## config.mk

```make
export PLATFORM = asap7
export DESIGN_NAME = comparator
export DESIGN_NICKNAME = d
export VERILOG_FILES = /design/src/rtl/comparator_pkg.sv /design/src/rtl/comparator_cmp_core.sv /design/src/rtl/comparator.sv
export SDC_FILE = /design/constraint.sdc
export NUM_CORES = 1
export LEC_CHECK = 0
export ABC_AREA = 1
export BUFFER_PORTS_ARGS = -buffer_cell BUFx2_ASAP7_75t_R
export CAP_MARGIN = 20
export CORE_UTILIZATION = 55
export CORNER = TC
export CTS_CLUSTER_SIZE = 14
export DETAILED_ROUTE_END_ITERATION = 8
export GPL_ROUTABILITY_DRIVEN = 0
export GPL_TIMING_DRIVEN = 0
export MAX_ROUTING_LAYER = M5
export PLACE_DENSITY = 0.85
export SLEW_MARGIN = 20
export SYNTH_ARGS = -nofsm -noshare
export SYNTH_HDL_FRONTEND = slang
export SYNTH_SLANG_ARGS = --single-unit
```

## constraint.sdc

```tcl
# times in ps, capacitances in fF
create_clock -name clk -period 430 [get_ports clk]
set_input_delay 64.5 -clock clk [delete_from_list [all_inputs] [get_ports clk]]
set_output_delay 64.5 -clock clk [all_outputs]
set_load 10 [all_outputs]
```

## src/rtl/comparator_pkg.sv

```systemverilog
// Shared ALU compare definitions: opcode encoding, default operand width
// and the predicate-select helper used by the comparator top level.
package comparator_pkg;

    localparam int unsigned CMP_LEN = 9;

    typedef enum logic [2:0] {
        CMP_GT = 3'b000,
        CMP_GE = 3'b001,
        CMP_LT = 3'b010,
        CMP_LE = 3'b011,
        CMP_EQ = 3'b100,
        CMP_NE = 3'b101
    } cmp_op_e;

    // Reserved encodings (110, 111) select a constant 0 predicate.
    function automatic logic cmp_select(
        input logic [2:0] op,
        input logic       gt,
        input logic       eq,
        input logic       lt
    );
        logic res;
        res = 1'b0;
        case (op)
            CMP_GT:  res = gt;
            CMP_GE:  res = gt | eq;
            CMP_LT:  res = lt;
            CMP_LE:  res = lt | eq;
            CMP_EQ:  res = eq;
            CMP_NE:  res = ~eq;
            default: res = 1'b0;
        endcase
        return res;
    endfunction

endpackage

```

## src/rtl/comparator_cmp_core.sv

```systemverilog
// Combinational magnitude/equality compare of two LEN-bit operands,
// two's-complement or unsigned depending on SIGNED.
module cmp_core
    import comparator_pkg::*;
#(
    parameter int unsigned LEN    = CMP_LEN,
    parameter bit          SIGNED = 1'b1
) (
    input  logic [LEN-1:0] in1_i,
    input  logic [LEN-1:0] in2_i,
    output logic           gt_o,
    output logic           eq_o,
    output logic           lt_o
);

    localparam logic FLIP = SIGNED;

    logic [LEN-1:0] a;
    logic [LEN-1:0] b;

    // Inverting the sign bit maps two's-complement ordering onto unsigned
    // ordering, so one unsigned compare serves both modes without overflow.
    always_comb begin
        a          = in1_i;
        b          = in2_i;
        a[LEN-1]   = in1_i[LEN-1] ^ FLIP;
        b[LEN-1]   = in2_i[LEN-1] ^ FLIP;
    end

    // Raw relational flags; exactly one is set for any operand pair.
    always_comb begin
        gt_o = (a > b);
        eq_o = (a == b);
        lt_o = (a < b);
    end

endmodule

```

## src/rtl/comparator.sv

```systemverilog
// Registered two-operand comparator: raw gt/eq/lt flags plus one predicate
// chosen by op, all with one cycle of latency.
module comparator
    import comparator_pkg::*;
#(
    parameter int unsigned LEN    = CMP_LEN,
    parameter bit          SIGNED = 1'b1
) (
    input  logic           clk,
    input  logic           reset,
    input  logic [LEN-1:0] in1,
    input  logic [LEN-1:0] in2,
    input  logic [2:0]     op,
    output logic           out,
    output logic           gt,
    output logic           eq,
    output logic           lt
);

    logic gt_c, eq_c, lt_c;
    logic out_d;
    logic out_q, gt_q, eq_q, lt_q;

    cmp_core #(
        .LEN    (LEN),
        .SIGNED (SIGNED)
    ) u_core (
        .in1_i (in1),
        .in2_i (in2),
        .gt_o  (gt_c),
        .eq_o  (eq_c),
        .lt_o  (lt_c)
    );

    // Select the requested predicate from the fresh flags.
    always_comb begin
        out_d = cmp_select(op, gt_c, eq_c, lt_c);
    end

    // Output registers; reset clears everything and discards the in-flight compare.
    always_ff @(posedge clk) begin
        if (reset) begin
            out_q <= 1'b0;
            gt_q  <= 1'b0;
            eq_q  <= 1'b0;
            lt_q  <= 1'b0;
        end else begin
            out_q <= out_d;
            gt_q  <= gt_c;
            eq_q  <= eq_c;
            lt_q  <= lt_c;
        end
    end

    assign out = out_q;
    assign gt  = gt_q;
    assign eq  = eq_q;
    assign lt  = lt_q;

endmodule

```

==> results.toml, run 1 <==
[power_and_ir_drop]
max-vdd-ir-drop_mv = 1.82
power_uw = 55.3
p_leak_nw = 9.63
p_per_area_mw_per_mm2 = 4000

[logic_synthesis]
synthesis.area_um2 = 10.8
yosys_warnings = 1
syn_avg_cell_area_um2 = 0.111
syn_nets = 120
synth-seq-cells = 4
yosysSeqAreaShare_pct = 10.8
synthCells = 97
yosys.cell_types.count = 20

[timing]
rsz0062_at_grt = "false"
min_period_ps = 228
max_freq_mhz = 4380
fin_crit_sh_pct = 53.1
worst-slew-pin-transition_ps = 50.5
slew_headroom_pct = 84.2
setup_viol = 0
finalSetupTns_ps = 0
final_hold_viol_count = 0
layout_setup_ws_ps = 202
drv_slew = 0

[cts]
cts.repair.resized = 0
postCtsSetupBuffers = 0
clock-sinks = 4
root_buffer = "BUFx2"
cts.clk_slew.worst_paths_ps = 9
clock_path_buffers = 2
cts_tree = "built"
cts_htree_levels = 1
cts_hold_buf = 0
cts_buffers = 3

[floorplanning]
core_area_um2 = 18.9
start_util_pct = 57.0
die_w_um = 6.43
die_h_um = 6.43
fp-row-count = 16
die-area_um2 = 41.3
ios = 27

[cells_and_area]
final_common_cell = "BUFx2"
final-seq-area_um2 = 1.17
antenna_cells = 0
nFillCells = 112
final_cells = 158
syn2layout_area_growth_pct = 28.3
nNetsFinal = 151
multiInputGateArea_um2 = 8.66
final_cell_mix = "BUFx2, INVx1, NOR2x1"
drive_gt1_share_pct = 38.9

[grt]
grt_max_degree = 5
grt_pass1_vias = 818
track_usage_pct = 6.82
grt_overflow = 0
grt_pass1_wl_um = 288

[place]
dp.cells = 155
numPortBuffers = 26
hpwlAfterDp_um = 157
dpl_worst_slack_ps = 160

[run_status]
status = "completed"

[setup_path]
endpoint_kind = "register"
worstPathArrival_ps = 248
cp_max_fo = 3
worstSetupPathType = "in -> reg"
worstSetupStartpointType = "primary input"
crit_required_ps = 450

[routing]
routed.top_layer = "M5"
wl_m4_um = 6
first_pass_iters = 2
vias = 763
route.m3.wl_um = 85
drt-initial-drc-count = 2
ant_nets = 0
drc = 0
vias_per_cell = 4.83
wl_m2_um = 52
wl_per_cell_um = 0.994
totalWireLength_um = 157

[min_path]
min_to = "gt"
hold_depth = 2
worstHoldStart = "reset"
hold_path_class = "in -> reg"

[flow_run]
maxCapViolCount = 0
## per-layer routing
layer,vias up,track usage (%)
M6,0,-
M4,14,0.808
M7,-,-
M5,0,3.31
M1,345,-
M2,372,8.60
M3,32,12.5
## worst max-delay path: stages
cell     delay (ps)
BUFx2            21
XNOR2x1          29
NAND2x2          19
NOR2x2           17
NAND2x2          17
NOR2x2           14
INVx2            10
OAI21x1          15
NAND2x1          16
NAND2x1          12
AOI21x1          11
## flip-flops by register name (all words and copies together) (netlist names)
| register | flops |
|---|---|
| out | 1 |
| eq | 1 |
| lt | 1 |
| gt | 1 |
## how the worst max path moves through the flow
stage                     startpoint  end  slack, ps  cells past startpoint
after detailed placement      in1[8]  out        160                     11
after global routing          in1[8]  out        193                     11
after floorplan               in2[3]  out        193                      9
final                         in1[8]  out        202                     11
after CTS                     in1[8]  out        200                     11
after global placement        in1[8]  out        164                     11
## synth_stat cells
cell type	n	share of area (%)
AND3x1	2	1.6
AOI21x1	10	11
DFFHQNx1	4	11
INVx1	19	7.7
INVx2	2	1.1
NAND2x1	13	11
NAND2x2	2	2.7
NAND3x1	2	3.0
NAND3x2	1	2.7
NOR2x1	14	11
NOR2x2	4	5.4
NOR3x1	2	3.0
OA21x2	1	0.95
OAI21x1	4	4.3
OR2x2	1	0.81
OR3x1	2	1.6
XNOR2x1	4	6.5
XNOR2x2	2	3.0
XOR2x1	1	1.6
XOR2x2	7	10
## report_power, final
part	switching, mW	internal, mW
sequential	0.000203	0.0122
clock	0.00417	0.00700
combinational	0.0189	0.0129
total	0.0232	0.0321
## final cells by class
cell class	count	area share, %
clock buffer	3	1.58
tap	32	6.75
sequential	4	8.44
multi-input combinational	72	62.7
timing repair buffer	26	13.7
inverter	21	6.86
## stage by stage
stage                     area [um^2]  utilization [%]  hold slack [ps]
final                            13.8             73.1             43.7
after global routing             13.8             73.1             43.8
after CTS                        13.8             73.1             43.7
after detailed placement         13.6             72.0             80.0
after global placement           13.6             72.0             79.9
after floorplan                  10.8                -             61.7
## cell families (layout without fill, tap and decap cells)
logic type      count (synthesis)  count (layout)  synth area share (%)
simple gates                   43              43                  42.8
compound gates                 15              15                  16.1
buf+inv                        21              50                  8.80
xor+xnor                       14              14                  21.5
flops                           4               4                  10.8
Note: power is estimated with default switching activity, not from simulation.
==> run 2, diff against run 1 <==
--- a/config.mk
+++ b/config.mk
@@ -8,14 +8,14 @@
 export ABC_AREA = 1
 export BUFFER_PORTS_ARGS = -buffer_cell BUFx2_ASAP7_75t_R
 export CAP_MARGIN = 20
-export CORE_UTILIZATION = 55
+export CORE_UTILIZATION = 51
 export CORNER = TC
 export CTS_CLUSTER_SIZE = 14
 export DETAILED_ROUTE_END_ITERATION = 8
 export GPL_ROUTABILITY_DRIVEN = 0
 export GPL_TIMING_DRIVEN = 0
 export MAX_ROUTING_LAYER = M5
-export PLACE_DENSITY = 0.85
+export PLACE_DENSITY = 0.8
 export SLEW_MARGIN = 20
 export SYNTH_ARGS = -nofsm -noshare
 export SYNTH_HDL_FRONTEND = slang
==> constraint.sdc (replaced) <==
# times in ps, capacitances in fF
create_clock -name clk -period 215 [get_ports clk]
set_input_delay 32.25 -clock clk [delete_from_list [all_inputs] [get_ports clk]]
set_output_delay 32.25 -clock clk [all_outputs]
set_load 10 [all_outputs]
==> results.toml, run 2 (synthesized netlist as in run 1, its figures left out) <==
[timing]
setup_viol = 0
finalSetupTns_ps = 0
drv_slew = 0
fin_crit_sh_pct = 90.5
layout_setup_ws_ps = 20.4
max_freq_mhz = 5140
final_hold_viol_count = 0
slew_headroom_pct = 84.3
min_period_ps = 195
rsz0062_at_grt = "false"
worst-slew-pin-transition_ps = 50.4

[routing]
ant_nets = 0
drc = 0
vias_per_cell = 4.94
totalWireLength_um = 157
first_pass_iters = 2
vias = 780
wl_per_cell_um = 0.994
drt-initial-drc-count = 15

[cts]
cts.repair.resized = 0
clock_path_buffers = 2
clock-sinks = 4
cts_buffers = 3
cts_htree_levels = 1
cts.clk_slew.worst_paths_ps = 9
root_buffer = "BUFx2"
cts_tree = "built"
postCtsSetupBuffers = 0
cts_hold_buf = 0

[setup_path]
worstPathArrival_ps = 215
worstSetupPathType = "in -> reg"
crit_required_ps = 235
endpoint_kind = "register"
worstSetupStartpointType = "primary input"
cp_max_fo = 3

[power_and_ir_drop]
pwr-share-comb_pct = 57.3
p_leak_nw = 9.63
p_int_uw = 64.1
power_frac_seq_pct = 22.4
p_per_area_mw_per_mm2 = 8000
power_uw = 111
p_sw_uw = 46.5
switching_share_pct = 42.0
max-vdd-ir-drop_mv = 3.42
p_clk_share_pct = 20.2

[floorplanning]
fp-row-count = 16
die-area_um2 = 43.5
core_area_um2 = 19.6
ios = 27
start_util_pct = 55.0
die_h_um = 6.60
die_w_um = 6.60

[cells_and_area]
nNetsFinal = 151
final_cell_mix = "BUFx2, INVx1, NOR2x1"
drive_gt1_share_pct = 38.9
syn2layout_area_growth_pct = 28.3
final_common_cell = "BUFx2"
antenna_cells = 0

[place]
dpl_worst_slack_ps = -22.1
hpwlAfterDp_um = 157
numPortBuffers = 26

[flow_run]
maxCapViolCount = 0

[grt]
grt_overflow = 0
track_usage_pct = 6.76
grt_pass1_vias = 860
grt_max_degree = 5
grt_pass1_wl_um = 291

[min_path]
hold_path_class = "in -> reg"

[run_status]
status = "completed"
## run 2: cell counts in the layout (fill, tap and decap cells not counted)
Identical to the previous run, type by type.
## run 2: worst max-delay path, cell delays in order
cell and delay [ps]:
BUFx2 21, XNOR2x1 29, NAND2x2 19, NOR2x2 17, NAND2x2 17, NOR2x2 15, INVx2 11, OAI21x1 14
NAND2x1 16, NAND2x1 11, AOI21x1 11
## run 2: power by group through the flow
| stage | clock network, mW | registers, mW | logic, mW |
|---|---|---|---|
| finish | 0.0224 | 0.0248 | 0.0634 |
| global route | 0.0240 | 0.0249 | 0.0663 |
| CTS | 0.0228 | 0.0248 | 0.0640 |
| detailed placement | 0 | 0.0253 | 0.0639 |
| global placement | 0 | 0.0253 | 0.0629 |
| floorplan | 0 | 0.0252 | 0.0477 |
## run 2: layout make-up
cell class	count	area, um^2
sequential	4	1.17
clock buffer	3	0.219
timing repair buffer	26	1.90
tap	32	0.933
inverter	21	0.948
multi-input combinational	72	8.66
fill	122	5.77
## run 2: per-stage QoR
| stage | std cells | utilization, % | hold WS (ps) | area (um^2) |
|---|---|---|---|---|
| after floorplan | 97 | - | 29.4 | 10.8 |
| after global placement | 155 | 69.4 | 47.9 | 13.6 |
| after detailed placement | 155 | 69.4 | 48.1 | 13.6 |
| after CTS | 158 | 70.5 | 10.7 | 13.8 |
| after global routing | 158 | 70.5 | 10.9 | 13.8 |
| final | 158 | 70.5 | 11.5 | 13.8 |
## run 2: worst paths after layout
kind | startpoint | to | slack, ps | depth (start not counted)
min | reset | gt | 11 | 2
max | in1[8] | out | 20 | 11
## run 2: per-layer routing
layer / global-route usage [%] / vias up / routed length (um)
M1: - / 344 / -
M5: 3.85 / 0 / 15
M7: - / - / 0
M2: 8.28 / 382 / 47
M3: 11.5 / 34 / 82
M6: - / 0 / 0
M4: 1.68 / 20 / 12
==> run 3, diff against run 2 <==
--- a/config.mk
+++ b/config.mk
@@ -8,15 +8,17 @@
 export ABC_AREA = 1
 export BUFFER_PORTS_ARGS = -buffer_cell BUFx2_ASAP7_75t_R
 export CAP_MARGIN = 20
-export CORE_UTILIZATION = 51
+export CORE_UTILIZATION = 47
 export CORNER = TC
 export CTS_CLUSTER_SIZE = 14
 export DETAILED_ROUTE_END_ITERATION = 8
 export GPL_ROUTABILITY_DRIVEN = 0
 export GPL_TIMING_DRIVEN = 0
 export MAX_ROUTING_LAYER = M5
-export PLACE_DENSITY = 0.8
+export PLACE_DENSITY = 0.79
 export SLEW_MARGIN = 20
 export SYNTH_ARGS = -nofsm -noshare
 export SYNTH_HDL_FRONTEND = slang
+export SYNTH_HIERARCHICAL = 1
+export SYNTH_MINIMUM_KEEP_SIZE = 0
 export SYNTH_SLANG_ARGS = --single-unit
==> results.toml, run 3 <==
[run_status]
status = "completed"

[cells_and_area]
final_area_um2 = 10.7
final-seq-area_um2 = 1.17
drive_gt1_share_pct = 54.7
antenna_cells = 0
final_cell_mix = "BUFx2, INVx1, NAND2x1"
final_common_cell = "BUFx2"
syn2layout_area_growth_pct = 37.9
final_cells = 123
nFillCells = 90
nNetsFinal = 120
multiInputGateArea_um2 = 5.76

[power_and_ir_drop]
p_per_area_mw_per_mm2 = 8950
p_leak_nw = 7.74
max-vdd-ir-drop_mv = 2.80

[timing]
worst-slew-pin-transition_ps = 50.3
slew_headroom_pct = 84.3
layout_setup_ws_ps = 22.6
finalSetupTns_ps = 0
drv_slew = 0
min_period_ps = 192
timing.hold.ws_ps = 14.7
final_hold_viol_count = 0
setup_viol = 0
max_freq_mhz = 5200
fin_crit_sh_pct = 89.5
rsz0062_at_grt = "false"

[setup_path]
cp_max_fo = 2
worstPathArrival_ps = 213
cp-startpoint = "in2[8]"
worstSetupPathType = "in -> reg"
endpoint_kind = "register"
endpoint = "out"
crit_required_ps = 236
worstSetupStartpointType = "primary input"

[logic_synthesis]
synth_top_area_share_pct = 15.1
synth_common_cells = "INVx1, NAND2x1, AND2x2, AOI21x1"
syn_nets = 89
synth-seq-cells = 4
yosysSeqAreaShare_pct = 15.1
yosys.area.top_type = "DFFHQNx1"
netlist_top_cells_area = "DFFHQNx1, XNOR2x1, INVx1, NAND2x1, AOI21x1"
synthCells = 66
syn_avg_cell_area_um2 = 0.117
yosysMostFrequentCell = "INVx1"
yosys_warnings = 33
synthesis.area_um2 = 7.73
yosys.cell_types.count = 22
ys_async_sr_fraction_pct = 0
synth_flop_cell = "DFFHQNx1"

[floorplanning]
core_area_um2 = 15.1
start_util_pct = 51.2
ios = 27
die_h_um = 6.05
die-area_um2 = 36.7
fp-row-count = 14
die_w_um = 6.05

[place]
hpwlAfterDp_um = 113
dp.cells = 120
numPortBuffers = 26
place_area_um2 = 10.4
dpl_worst_slack_ps = -20.2

[routing]
ant_nets = 0
vias_per_cell = 4.50
drc = 0
drt-initial-drc-count = 5
wl_m4_um = 12
first_pass_iters = 2
route.m3.wl_um = 51
wl_per_cell_um = 0.902
wl_m2_um = 36
totalWireLength_um = 111
vias = 553

[grt]
track_usage_pct = 5.78
grt_pass1_vias = 605
grt_max_degree = 6
grt_pass1_wl_um = 205
grt_overflow = 0

[cts]
clock_path_buffers = 2
postCtsSetupBuffers = 0
cts_tree = "built"
cts_buffers = 3
root_buffer = "BUFx2"
cts.clk_slew.worst_paths_ps = 10
clock-sinks = 4
cts_hold_buf = 0
cts.repair.resized = 0
cts_htree_levels = 1

[flow_run]
maxCapViolCount = 0

[min_path]
hold_path_class = "in -> reg"
==> run 3: how the worst min path moves through the flow <==
stage / to / cells past startpoint / slack [ps] / startpoint
after floorplan: gt / 1 / 30 / reset
after global placement: gt / 2 / 52 / reset
after detailed placement: gt / 2 / 51 / reset
after CTS: gt / 2 / 14 / reset
after global routing: gt / 2 / 15 / reset
final: gt / 2 / 15 / reset
==> run 3: where the power goes <==
part	switching, mW	total (mW)	internal (mW)
Combinational	0.0269	0.0486	0.0217
Sequential	0.000381	0.0244	0.0240
Clock	0.00828	0.0223	0.0140
==> run 3: worst max-delay path, stage by stage <==
cell	delay (ps)
BUFx2	19
XNOR2x1	26
NAND2x1	18
INVx2	10
AND2x2	20
NAND2x1	17
AND2x4	24
NAND2x2	8
NAND2x1	11
OAI21x1	15
NOR2x2	10
==> run 3: layer usage <==
| metal | share of wire [%] | global-route usage [%] |
|---|---|---|
| M7 | 0 | - |
| M2 | 32 | 6.92 |
| M3 | 46 | 8.78 |
| M5 | 9.9 | 3.19 |
| M4 | 11 | 3.10 |
| M6 | 0 | - |
==> run 3: layout make-up <==
class | instances | share of cell area [%]
flip-flops and latches | 4 | 10.9
inverters | 17 | 7.52
well taps | 28 | 7.66
multi-input cells | 45 | 54.0
repair buffers | 26 | 17.8
clock buffers | 3 | 2.05
==> run 3: through the flow <==
step           power [mW]  utilization, %
2_1_floorplan      0.0599               -
3_3_place_gp       0.0734            69.1
3_5_place_dp       0.0739            69.1
4_1_cts            0.0961            70.6
5_1_grt            0.0988            70.6
6_report           0.0953            70.6
==> run 3: cells by family after synthesis <==
kind of cell	after synthesis	synth area share [%]
xor gates and xnor gates	9	19.4
DFF	4	15.1
AOI/OAI and AO/OA	9	14.3
adders and majority gates	3	5.28
and+or+nand+nor	24	35.5
buffers and inverters	17	10.4
